===== src/rtl/z86_hazard_scoreboard.sv =====
// z86_hazard_scoreboard
// Tracks in-flight writes of the EX and WB slots and answers DECODE's
// read-after-write hazard query combinationally in the same cycle.
//
// Ports:
//   clk, reset                    clock, async active-high reset
//   issue_valid/issue_wmask       DECODE hands an instruction (and its write mask) to EX
//   issue_ready                   EX slot can accept this cycle
//   ex_done, wb_done, flush       EX completion, WB commit, redirect (kills EX only)
//   rd_valid/rd_mask              DECODE query: resources the next instruction reads
//   stall                         query hits an in-flight write
//   busy                          effective in-flight write mask
//   ex_adv                        EX->WB move this cycle
//   stall_count                   saturating count of stalled cycles
//
// reg_mask_t layout (MSB first): gpr[14:7] mem[6] seg[5:2] stackop[1] io[0]
module z86_hazard_scoreboard #(
    // Default follows CONFIG_FORWARDING_REGFILE (0)
    parameter int unsigned FORWARDING = 0
) (
    input  logic        clk,
    input  logic        reset,
    input  logic        issue_valid,
    input  logic [14:0] issue_wmask,
    output logic        issue_ready,
    input  logic        ex_done,
    input  logic        wb_done,
    input  logic        flush,
    input  logic        rd_valid,
    input  logic [14:0] rd_mask,
    output logic        stall,
    output logic [14:0] busy,
    output logic        ex_adv,
    output logic [15:0] stall_count
);

    localparam int unsigned MASK_W = 15;
    localparam int unsigned CNT_W  = 16;

    localparam logic [MASK_W-1:0] GPR_BITS    = MASK_W'(15'h7F80);
    // mem and io only block while the writer sits in EX
    localparam logic [MASK_W-1:0] MEM_IO_BITS = MASK_W'(15'h0041);
    localparam logic [CNT_W-1:0]  CNT_MAX     = CNT_W'(16'hFFFF);

    logic              ex_valid, ex_valid_d;
    logic [MASK_W-1:0] ex_mask, ex_mask_d;
    logic              wb_valid, wb_valid_d;
    logic [MASK_W-1:0] wb_mask, wb_mask_d;
    logic [CNT_W-1:0]  stall_count_d;

    logic              issue_fire;
    logic              wb_fwd_kill;
    logic [MASK_W-1:0] ex_term;
    logic [MASK_W-1:0] wb_term;

    // Query path and handshakes: purely combinational from state and strobes
    always_comb begin
        ex_adv      = ex_valid & ex_done & ~flush & (~wb_valid | wb_done);
        issue_ready = ~ex_valid | ex_adv;
        issue_fire  = issue_valid & issue_ready;
        // Retiring WB GPR results are forwarded to the reader when enabled
        wb_fwd_kill = (FORWARDING != 0) && wb_done;
        ex_term     = ex_valid ? ex_mask : '0;
        wb_term     = wb_valid ? (wb_mask & ~(wb_fwd_kill ? GPR_BITS : '0)) : '0;
        busy        = ex_term | wb_term;
        stall       = rd_valid & (|(rd_mask & busy));
    end

    // Next-state for both slots and the stall counter
    always_comb begin
        ex_valid_d    = ex_valid;
        ex_mask_d     = ex_mask;
        wb_valid_d    = wb_valid;
        wb_mask_d     = wb_mask;
        stall_count_d = stall_count;

        // Flush wins over a same-cycle issue; an issue while not ready is ignored
        if (flush) begin
            ex_valid_d = 1'b0;
        end else if (issue_fire) begin
            ex_valid_d = 1'b1;
            ex_mask_d  = issue_wmask;
        end else if (ex_adv) begin
            ex_valid_d = 1'b0;
        end

        if (ex_adv) begin
            wb_valid_d = 1'b1;
            wb_mask_d  = ex_mask & ~MEM_IO_BITS;
        end else if (wb_done) begin
            wb_valid_d = 1'b0;
        end

        if (stall && (stall_count != CNT_MAX)) begin
            stall_count_d = stall_count + CNT_W'(1);
        end
    end

    // State registers
    always_ff @(posedge clk or posedge reset) begin
        if (reset) begin
            ex_valid    <= 1'b0;
            ex_mask     <= '0;
            wb_valid    <= 1'b0;
            wb_mask     <= '0;
            stall_count <= '0;
        end else begin
            ex_valid    <= ex_valid_d;
            ex_mask     <= ex_mask_d;
            wb_valid    <= wb_valid_d;
            wb_mask     <= wb_mask_d;
            stall_count <= stall_count_d;
        end
    end

endmodule


===== config.mk =====
export PLATFORM = asap7
export DESIGN_NAME = z86_hazard_scoreboard
export DESIGN_NICKNAME = d
export VERILOG_FILES = /design/src/rtl/z86_hazard_scoreboard.sv
export SDC_FILE = /design/constraint.sdc
export NUM_CORES = 1
export LEC_CHECK = 0
export BUFFER_PORTS_ARGS = -buffer_cell BUFx4_ASAP7_75t_R
export CORE_UTILIZATION = 54
export CORNER = WC
export DETAILED_ROUTE_END_ITERATION = 7
export PLACE_DENSITY = 0.93
export SLEW_MARGIN = 20
export SYNTH_ARGS = -nofsm -noshare
export SYNTH_HDL_FRONTEND = slang
export SYNTH_SLANG_ARGS = --single-unit
export TNS_END_PERCENT = 20

===== constraint.sdc =====
# times in ps, capacitances in fF
create_clock -name clk -period 595 [get_ports clk]
set_clock_uncertainty 20 [all_clocks]
set_input_delay 59.5 -clock clk [delete_from_list [all_inputs] [get_ports clk]]
set_output_delay 59.5 -clock clk [all_outputs]
set_load 2 [all_outputs]

Word level (Yosys, flattened, before mapping). Cells that the tools add are included.

Flip-flop bits (word level): 46. Input bits: 37. Output and inout bits: 34.

Muxes and demuxes: 7. Add/sub/neg operators: 1. Bitwise logic cells: 12. Equal/unequal tests: 1. Reduce and logical (&&, ||, !) cells: 5.

Operators by type and width (number): two-way mux 15 bit (2); adder 16 x 1 -> 16 bit (second input constant) (1); inequality test 16 bit (second input constant) (1); AND 15 bit (1); bitwise OR 15 bit (1); OR reduction 15 bit (1); AND 1 bit (5); two-way mux 1 bit (5); NOT 1 bit (3); nonzero test 3 bit (1); bitwise OR 1 bit (2); AND reduction 2 bit (1); nonzero test 2 bit (1); logical AND 1 bit (1).

Longest topological paths before layout. Gate-level depths: netlist of run 1.

Depth in word-level cells: 7. Mapped depth: 9.

Least setup slack after synthesis of run 1. Ideal clock, no wire load.

Path kind: register to register. From: reg stall_count[1]. To: reg stall_count[1]. Arrival time: 459.2 ps. Cell stages (with the launch flop): 8. Path buffers: 1. Clock period less this slack: 519.2 ps. Path slack: 75.8 ps. Path through: DFFASRHQNx1 -> OR5x1 -> OR5x1 -> OR3x1 -> OR2x2 -> BUFx6f -> AND3x2 -> XNOR2x1.

Longest elaborated chain between the ends: 2.

RTL lines: from (decl) (line 34) `output logic [15:0] stall_count`; from (signal assigned) (line 112) `stall_count <= stall_count_d;`; parallel branches: the longest is 2 deep, another holds adder 16 x 1 -> 16 bit.

Several ways; the timed one is not identified. A chain may end at the register's enable or synchronous reset.

Final worst setup path of run 1.
From: reg wb_valid. To: out ex_adv.

Longest elaborated chain between the ends: 3.

RTL lines: from (decl) (line 47) `logic wb_valid, wb_valid_d;`; from (signal assigned) (line 110) `wb_valid <= wb_valid_d;`; NOT 1 bit (line 58) `ex_adv = ex_valid & ex_done & ~flush & (~wb_valid | wb_done);`; bitwise OR 1 bit (line 58); AND 1 bit (line 58); to (decl) (line 33) `output logic ex_adv,`.

Every way passes these cells.

==> results.yml, run 1 <==
clock_tree:
  cts_max_level: 2
  clock_latency_ps: 83
  tritoncts: "built"
  path_clk_slew_ps: 61
  cts.sinks: 46
  cts_buffers: 5
  root_buffer: "BUFx2"
  clockBufferDepth: 2
layout:
  nFillCells: 286
  drive_gt1_share_pct: 37.9
  layout.nets: 408
  syn_to_final_growth_pct: 38.1
  layout.core_utilization_pct: 77.2
  fin_area_sq_um: 48.3
  n_antenna_cell: 0
critical_path:
  slowest_stage: "DFFASRHQNx1"
  cpPeakStageDelay_ps: 98
  path_cells: "BUFx5, OA21x2, BUFx2, NAND2x1, INVx1, BUFx4"
  critPathMaxFanout: 15
  end_kind: "output pin"
  cp.arrival_ps: 483
  crit_type: "reg2out"
  worst-path-buf-inv: 4
  required_ps: 516
  start_kind: "flip-flop"
  cp_top_family: "buffers and inverters"
die:
  chipHeight_microns: 10.0
  row_count: 29
  ioPinCount: 71
  die_w_microns: 10.0
  core_area_sq_um: 62.6
  start_util_pct: 55.9
  dieArea_sq_um: 101
sta:
  finalSetupTns_ps: 0
  finalCritPeriodShare_pct: 94.5
  finalCriticalPeriod_ps: 562
  setup_viol: 0
  hold_viol: 0
  max_freq_mhz: 1780
  whs_ps: 14.8
  finalMaxSlewViolations: 0
  worst_pin_slew_ps: 124
  rsz0062_at_grt: "no"
  relSlewSlack_pct: 61.1
synth:
  synth_xor_area_share_pct: 6.38
  syn_avg_cell_area_sq_um: 0.157
  synth_area_sq_um: 35.0
  synth_fa_ha_area_share_pct: 0
  seq_area_frac_synth_pct: 49.9
  synth-seq-cells: 46
  synth_comb_area_leader: "compound AO/OA/AOI/OAI gates"
  ys_types: 25
  synth_cells: 222
  yosysWarnings: 1
  synth-compound-area-share_pct: 19.6
  yosys.area_share.simple_pct: 16.8
pwr:
  switching_share_pct: 35.4
  comb_power_share_pct: 40.1
  pwr-share-seq_pct: 47.4
  p_sw_uw: 90.3
  irDropWorstVdd_mv: 1.43
  clkPwrFrac_pct: 12.5
  p_int_uw: 164
  cellPowerDensity_nw_per_um2: 5280
  p_leak_nw: 479
global_routing:
  grt_pass1_vias: 2644
  grt_usage_pct: 9.54
  grt-ovfl-total: 0
  grt_pass1_wl_microns: 1230
  globalRoute.busiestLayer: "M3"
  grt_max_degree: 38
  use_m2_pct: 18.5
  grt_use_m3_pct: 20.9
  use_m4_pct: 3.51
routing:
  wl_m4_microns: 85
  drtPass1Iterations: 4
  m3_length_microns: 402
  drtIter0Drc: 41
  num_vias: 2694
  ant_nets: 0
  drc_errors: 0
  wire_per_inst_microns: 1.76
  drt-m2-wl_microns: 228
  viasPerCell: 6.27
  routed_wl_microns: 757
placed_design:
  gp_congestion: 0.550
  placed_cell_area_sq_um: 45.3
  hpwl_microns: 583
  io_buffers: 70
run:
  maxCapViolCount: 0
min_path:
  hp-class: "in2reg"
status:
  outcome: "finished, final reports clean"
[placed cells by master, fill, tap and decap left out]
cell type / synthesis / final
AND3x1: 23 / 23
AND3x2: 1 / 1
AND4x1: 5 / 5
AO21x1: 2 / 2
AO221x1: 2 / 2
AO22x1: 6 / 6
AOI21x1: 14 / 14
BUFx10: 0 / 1
BUFx2: 6 / 41
BUFx3: 0 / 1
BUFx4: 0 / 70
BUFx5: 0 / 1
BUFx6f: 4 / 2
DFFASRHQNx1: 46 / 46
INVx1: 29 / 28
INVx2: 0 / 1
INVx3: 0 / 1
NAND2x1: 16 / 16
NOR2x1: 10 / 10
OA21x2: 17 / 17
OA31x2: 1 / 1
OAI21x1: 1 / 1
OAI22x1: 13 / 13
OR2x2: 1 / 1
OR3x1: 5 / 5
OR4x1: 1 / 1
OR5x1: 3 / 3
TIEHIx1: 1 / 46
XNOR2x1: 10 / 10
XNOR2x2: 3 / 3
[through the flow]
stage          worst slack, ps  std cells  power [mW]
4_1_cts                   5.42        420       0.254
3_5_place_dp              57.7        393       0.222
6_report                  32.7        430       0.255
3_3_place_gp              67.6        393       0.219
5_1_grt                   14.2        430       0.264
2_1_floorplan             75.8        267       0.182
[worst paths after layout]
kind | to | cells after the start | from | slack [ps]
max | ex_adv | 6 | wb_valid | 33
min | wb_valid | 4 | wb_done | 15
max reg2reg | stall_count[9] | 6 | stall_count[3] | 46
min reg2reg | wb_mask[10] | 1 | wb_mask[10] | 66
max in group asynchronous | stall_count[4] | 6 | reset | 396
min in group asynchronous | stall_count[15] | 4 | reset | 18
[state kept, by name (all words and copies together) (netlist names)]
| register | count |
|---|---|
| ex_mask | 15 |
| ex_valid | 1 |
| stall_count | 16 |
| wb_mask | 13 |
| wb_valid | 1 |
[cell usage after synthesis (all sizes together)]
cell type	count	area share, %
AO21	2	0.50
AND4	5	1.5
OR2	1	0.25
OR3	5	1.3
OA21	17	5.0
NAND2	16	4.0
AOI21	14	4.7
XNOR2	13	6.4
BUF	12	3.6
OAI22	13	5.4
TIEHI	1	0.13
AO221	2	0.83
AND3	24	6.0
OA31	1	0.63
AO22	6	2.3
INV	29	3.6
NOR2	10	2.5
OAI21	1	0.33
OR4	1	0.29
OR5	3	1.0
DFFASRHQN	46	50
[cells by family (layout without fill, tap and decap cells)]
kind of cell | count (synthesis) | count (layout)
flops | 46 | 46
buf+inv | 41 | 146
compound gates | 56 | 56
xor+xnor | 13 | 13
other cells | 1 | 46
simple gates | 65 | 65
[power groups by stage]
| stage | logic [mW] | registers, mW | clock network, mW |
|---|---|---|---|
| detailed placement | 0.0987 | 0.123 | 0 |
| floorplan | 0.0614 | 0.120 | 0 |
| CTS | 0.101 | 0.121 | 0.0323 |
| finish | 0.102 | 0.121 | 0.0319 |
| global route | 0.107 | 0.123 | 0.0341 |
| global placement | 0.0970 | 0.122 | 0 |
[worst reg2reg max path, stage by stage (launching register included)]
cell and delay (ps):
DFFASRHQNx1 127, OR5x1 91, OR5x1 89, OR3x1 54, OR2x2 60, AND4x1 41
XNOR2x2 44
[repair_timing]
action,CTS,global route
hold buffers,19,2
setup buffers,0,6
resized for setup,2,1
pin swaps,0,1
hold endpoints to repair,17,7
setup endpoints to repair,1,1
[routing by layer]
metal / up-vias / share of wire (%)
M1: 991 / -
M2: 1458 / 30
M3: 205 / 53
M4: 40 / 11
M5: 0 / 5.3
M6: 0 / 0
M7: - / 0
[final cells by class]
class / instances / area [sq um] / share of cell area [%]
clock buffer: 7 / 0.510 / 1.06
timing repair buffer: 109 / 10.3 / 21.4
tap: 58 / 1.69 / 3.50
inverter: 29 / 1.28 / 2.66
clock inverter: 1 / 0.0729 / 0.151
multi-input combinational: 134 / 15.0 / 31.0
sequential: 46 / 17.4 / 36.1
tie: 46 / 2.01 / 4.17
(Power assumes the default switching activity.)
==> run 2, diff against run 1 <==
- CELL_PAD_IN_SITES_DETAIL_PLACEMENT: default -> 1
- CELL_PAD_IN_SITES_GLOBAL_PLACEMENT: default -> 1
- CORE_MARGIN: default -> 1
- CORE_UTILIZATION: 54 -> 43
==> run 2 against run 1 <==
Compared with the run above: design area increased by 0.24%; core utilization fell by 17 points; wire length grew 8.9%; die area up 20%; global-route usage is 1.2 points lower; combinational power barely moved; cell count increased by 0.93%; hold slack worse by 4.8 ps; sequential power about the same; critical path type is now reg2reg; largest cell class unchanged.
==> results.yml, run 2 (synthesis gave the netlist of run 1 again) <==
routing:
  drc_errors: 0
  m3_length_microns: 446
  ant_nets: 0
  routed_wl_microns: 824
  wire_per_inst_microns: 1.90
  drt-m2-wl_microns: 273
  maxUsedRoutingLayer: "M5"
  drtPass1Iterations: 2
  drtIter0Drc: 46
  num_vias: 2626
  wl_m4_microns: 73
  viasPerCell: 6.05
clock_tree:
  clockBufferDepth: 2
  cts_buffers: 5
  cts_max_level: 2
  root_buffer: "BUFx2"
  cts.sinks: 46
  clock_latency_ps: 87
  path_clk_slew_ps: 70
  tritoncts: "built"
pwr:
  p_sw_uw: 92.3
  p_leak_nw: 479
  clkPwrFrac_pct: 13.1
  pwr-share-seq_pct: 47.2
  cellPowerDensity_nw_per_um2: 5280
  p_total_uw: 256
  irDropWorstVdd_mv: 1.57
  comb_power_share_pct: 39.6
  switching_share_pct: 36.1
  p_int_uw: 163
sta:
  finalSetupTns_ps: 0
  setup_viol: 0
  setup_ws_ps: 38.2
  rsz0062_at_grt: "no"
  finalCritPeriodShare_pct: 93.6
  max_freq_mhz: 1800
  finalMaxSlewViolations: 0
  finalCriticalPeriod_ps: 557
  whs_ps: 9.99
  worst_pin_slew_ps: 168
  relSlewSlack_pct: 47.5
  hold_viol: 0
die:
  die_w_microns: 11.0
  ioPinCount: 71
  start_util_pct: 43.8
  dieArea_sq_um: 121
  chipHeight_microns: 11.0
  core_area_sq_um: 79.9
  row_count: 33
min_path:
  min_path_cells: 3
  hold_start: "issue_wmask[12]"
  min_to: "ex_mask[12]"
  hp-class: "in2reg"
critical_path:
  r2r_slack_ps: 38
  required_ps: 637
  path_cells: "OR5x1, OR5x1, OR3x1, OR2x2, AND4x1, XNOR2x2"
  start_kind: "flip-flop"
  reg2reg_from: "stall_count[3]"
  slowest_stage: "DFFASRHQNx1"
  end_kind: "flip-flop"
  cp.arrival_ps: 599
  critPathMaxFanout: 13
  cpPeakStageDelay_ps: 128
  r2r-end: "stall_count[9]"
  worstRegToRegCells: 6
  crit_top_cell: "OR5x1"
  crit_type: "reg2reg"
run:
  maxCapViolCount: 0
layout:
  n_antenna_cell: 0
  drive_gt1_share_pct: 37.5
  most-common-layout-cells: "70 x BUFx4, 46 x DFFASRHQNx1, 46 x TIEHIx1, 35 x BUFx2, 28 x INVx1"
  layout_commonest_cell: "BUFx4"
  fin_area_sq_um: 48.4
  top_regs: "stall_count x16, ex_mask x15, wb_mask x13"
  syn_to_final_growth_pct: 38.4
  layout.nets: 404
  largest_register_ffs: 16
  largest-register: "stall_count"
global_routing:
  grt_pass1_wl_microns: 1290
  grt-ovfl-total: 0
  grt_pass1_vias: 2638
  grt_usage_pct: 8.31
  grt_max_degree: 31
placed_design:
  hpwl_microns: 634
  gp_congestion: 0.565
  dp_slack_ps: 51.8
  io_buffers: 70
  placed_cell_area_sq_um: 45.8
status:
  outcome: "finished, final reports clean"
## run 2: cell count changes in the layout (fill, tap and decap cells not counted)
cell and change:
BUFx2 -6, INVx4 +2, BUFx10 +1, BUFx5 -1
NAND2x1 -1, NAND2x2 +1
## run 2: routing by layer
metal / vias up / global-route usage [%]
M1: 981 / -
M2: 1456 / 15.9
M3: 151 / 18.7
M4: 38 / 3.32
M5: 0 / 2.46
M6: 0 / 0
M7: - / 0
## run 2: cell type report
cell class	count	area, sq um
Clock buffer	5	0.365
Clock inverter	3	0.248
Fill cell	584	31.5
Inverter	29	1.28
Multi-Input combinational cell	134	15.0
Sequential cell	46	17.4
Tap cell	66	1.92
Tie cell	46	2.01
Timing Repair Buffer	105	10.1
## run 2: worst max-delay path, delay by kind of cell (launching register included)
| family | cells | cell delay [ps] |
|---|---|---|
| simple gates | 5 | 340 |
| flops | 1 | 128 |
| xor+xnor | 1 | 42 |
## run 2: timing repair
| action | in CTS | in global routing |
|---|---|---|
| endpoints found under the hold margin | 25 | 3 |
| hold buffers | 21 | 3 |
| setup buffers | 2 | 0 |
| resized for setup | 1 | 1 |
| pin swaps | 1 | 0 |
| setup endpoints to repair | 1 | 1 |
## run 2: how the worst max path moves through the flow
stage                        start         endpoint  slack (ps)  cells after the start
floorplan           stall_count[1]   stall_count[1]          76                      7
finish              stall_count[3]   stall_count[9]          38                      6
detailed placement  stall_count[3]  stall_count[11]          52                      6
global placement    stall_count[3]  stall_count[11]          67                      6
global route              ex_valid           ex_adv          24                      5
CTS                       ex_valid           ex_adv          19                      5
## run 2: power groups by stage
| stage | clock (mW) | combinational, mW | sequential (mW) |
|---|---|---|---|
| 2_1_floorplan | 0 | 0.0614 | 0.120 |
| 3_3_place_gp | 0 | 0.0970 | 0.122 |
| 3_5_place_dp | 0 | 0.0993 | 0.123 |
| 4_1_cts | 0.0342 | 0.102 | 0.121 |
| 5_1_grt | 0.0362 | 0.106 | 0.122 |
| 6_report | 0.0336 | 0.101 | 0.121 |
## run 2: through the flow
step | instances | utilization [%]
3_5_place_dp | 400 | 57.4
6_report | 434 | 60.6
3_3_place_gp | 398 | 56.9
5_1_grt | 434 | 60.6
4_1_cts | 431 | 60.3
2_1_floorplan | 267 | -
==> run 3, diff against run 2 <==
- CORE_UTILIZATION: 43 -> 46
- CTS_CLUSTER_DIAMETER: default -> 30
- PLACE_DENSITY: 0.93 -> 0.95
- clock period: 595 -> 720 ps (I/O delays scaled with it)
==> run 3 against run 2 <==
Compared with the run above: register-to-register slack improved by 99 ps; power is 15% lower; count of clock-buffer cells in the layout is 3 higher; via count up 2.5%; combinational power fell by 20%; worst setup slack gained 14 ps; sequential cell count unchanged; die area is 5.4% lower; core utilization rose by 4.7 points; sequential share of layout area up 0.90 points; global-route usage increased by 0.19 points; critical endpoint is now stall; largest cell class unchanged; largest power group unchanged.
==> results.yml, run 3 (synthesis gave the netlist of run 1 again) <==
status:
  outcome: "finished, final reports clean"
critical_path:
  start_kind: "flip-flop"
  cp-endpoint: "stall"
  r2r_slack_ps: 137
  r2r-end: "stall_count[3]"
  end_kind: "output pin"
  required_ps: 628
  crit_type: "reg2out"
  cp-startpoint: "ex_valid"
  worstRegToRegCells: 7
  critPathMaxFanout: 18
  reg2reg_from: "ex_valid"
  cp.arrival_ps: 576
layout:
  largest_register_ffs: 16
  nFillCells: 537
  top_regs: "stall_count x16, ex_mask x15, wb_mask x13"
  drive_gt1_share_pct: 34.9
  layout.nets: 391
  n_antenna_cell: 0
  most-common-layout-cells: "70 x BUFx4, 46 x DFFASRHQNx1, 46 x TIEHIx1, 28 x INVx1, 25 x BUFx2"
  fin_area_sq_um: 47.2
  syn_to_final_growth_pct: 35.1
  layout_commonest_cell: "BUFx4"
  instances_no_fill: 417
  largest-register: "stall_count"
routing:
  ant_nets: 0
  wire_per_inst_microns: 2.16
  num_vias: 2691
  drtPass1Iterations: 4
  wl_m4_microns: 103
  drtIter0Drc: 85
  m3_length_microns: 482
  drc_errors: 0
  routed_wl_microns: 901
  viasPerCell: 6.45
  drt-m2-wl_microns: 278
pwr:
  clkPwrFrac_pct: 16.3
  pwr-share-seq_pct: 46.5
  irDropWorstVdd_mv: 1.30
  p_total_uw: 218
  cellPowerDensity_nw_per_um2: 4610
  comb_power_share_pct: 37.2
  p_int_uw: 142
  p_sw_uw: 75.3
  switching_share_pct: 34.6
  p_leak_nw: 462
clock_tree:
  cts.sinks: 46
  root_buffer: "BUFx2"
  tritoncts: "built"
  cts_buffers: 5
  clock_latency_ps: 85
  cts_setup_buffers: 0
  cts_max_level: 2
  path_clk_slew_ps: 67
  clockBufferDepth: 2
sta:
  finalCriticalPeriod_ps: 668
  finalMaxSlewViolations: 0
  finalCritPeriodShare_pct: 92.8
  hold_viol: 0
  relSlewSlack_pct: 39.7
  rsz0062_at_grt: "no"
  worst_pin_slew_ps: 193
  max_freq_mhz: 1500
  finalSetupTns_ps: 0
  setup_viol: 0
die:
  row_count: 31
  chipHeight_microns: 10.7
  start_util_pct: 48.3
  die_w_microns: 10.7
  ioPinCount: 71
  dieArea_sq_um: 115
  core_area_sq_um: 72.3
global_routing:
  grt_pass1_vias: 2615
  grt_max_degree: 30
  grt-ovfl-total: 0
  grt_usage_pct: 8.50
  grt_pass1_wl_microns: 1230
placed_design:
  dp_cells: 392
  placed_cell_area_sq_um: 45.1
  gp_congestion: 0.549
  io_buffers: 70
  hpwl_microns: 608
min_path:
  hp-class: "in2reg"
run:
  maxCapViolCount: 0
run 3: cell types whose count changed in the layout (fill, tap and decap cells not counted), sizes merged:
cell	previous run	this run
INV	32	29
BUF	110	100
run 3: worst min path at each step:
| stage | start | endpoint | slack, ps | cells after the start |
|---|---|---|---|---|
| finish | issue_wmask[7] | ex_mask[7] | 3 | 2 |
| global route | issue_wmask[7] | ex_mask[7] | -0.2 | 2 |
| CTS | issue_wmask[4] | ex_mask[4] | 2 | 2 |
| detailed placement | wb_mask[12] | wb_mask[12] | 68 | 1 |
| global placement | wb_mask[4] | wb_mask[4] | 67 | 1 |
| floorplan | wb_done | wb_valid | 45 | 1 |
run 3: power by group through the flow:
stage	registers, mW	logic, mW	clock network (mW)
after global placement	0.102	0.0778	0
after floorplan	0.0993	0.0508	0
after CTS	0.101	0.0800	0.0349
final	0.101	0.0811	0.0354
after detailed placement	0.103	0.0798	0
after global routing	0.103	0.0852	0.0370
run 3: repair_timing:
item | 4_1_cts | 5_1_grt
endpoints found under the setup margin | 0 | 0
hold buffers | 2 | 15
endpoints found under the hold margin | 1 | 15
resized for setup | 0 | 0
run 3: final cells by class:
class / instances / area [sq um] / share of cell area [%]
flip-flops and latches: 46 / 17.4 / 36.9
well taps: 62 / 1.81 / 3.83
repair buffers: 92 / 8.84 / 18.7
clock buffers: 8 / 0.889 / 1.88
inverters: 29 / 1.28 / 2.72
tie cells: 46 / 2.01 / 4.26
multi-input cells: 134 / 15.0 / 31.7
run 3: critical path, stage by stage (launching register included):
cell,delay (ps)
DFFASRHQNx1,140
BUFx3,74
OAI22x1,43
AO22x1,47
AO221x1,32
OA31x2,82
BUFx4,65
run 3: stage by stage:
| stage | setup slack, ps | hold WS [ps] | util [%] |
|---|---|---|---|
| 2_1_floorplan | 201 | 44.5 | - |
| 3_3_place_gp | 162 | 67.4 | 62.4 |
| 3_5_place_dp | 156 | 68.5 | 62.4 |
| 4_1_cts | 58.6 | 2.34 | 63.8 |
| 5_1_grt | 37.5 | -0.160 | 65.3 |
| 6_report | 51.8 | 3.07 | 65.3 |
run 3: metal layers:
layer  GRT usage (%)  vias up  part of all wire (%)
M7                 0        -                     0
M6                 0        0                     0
M5              2.40        0                   4.1
M4              4.15       39                    11
M3              18.2      203                    53
M2              16.6     1492                    31
M1                 -      957                     -
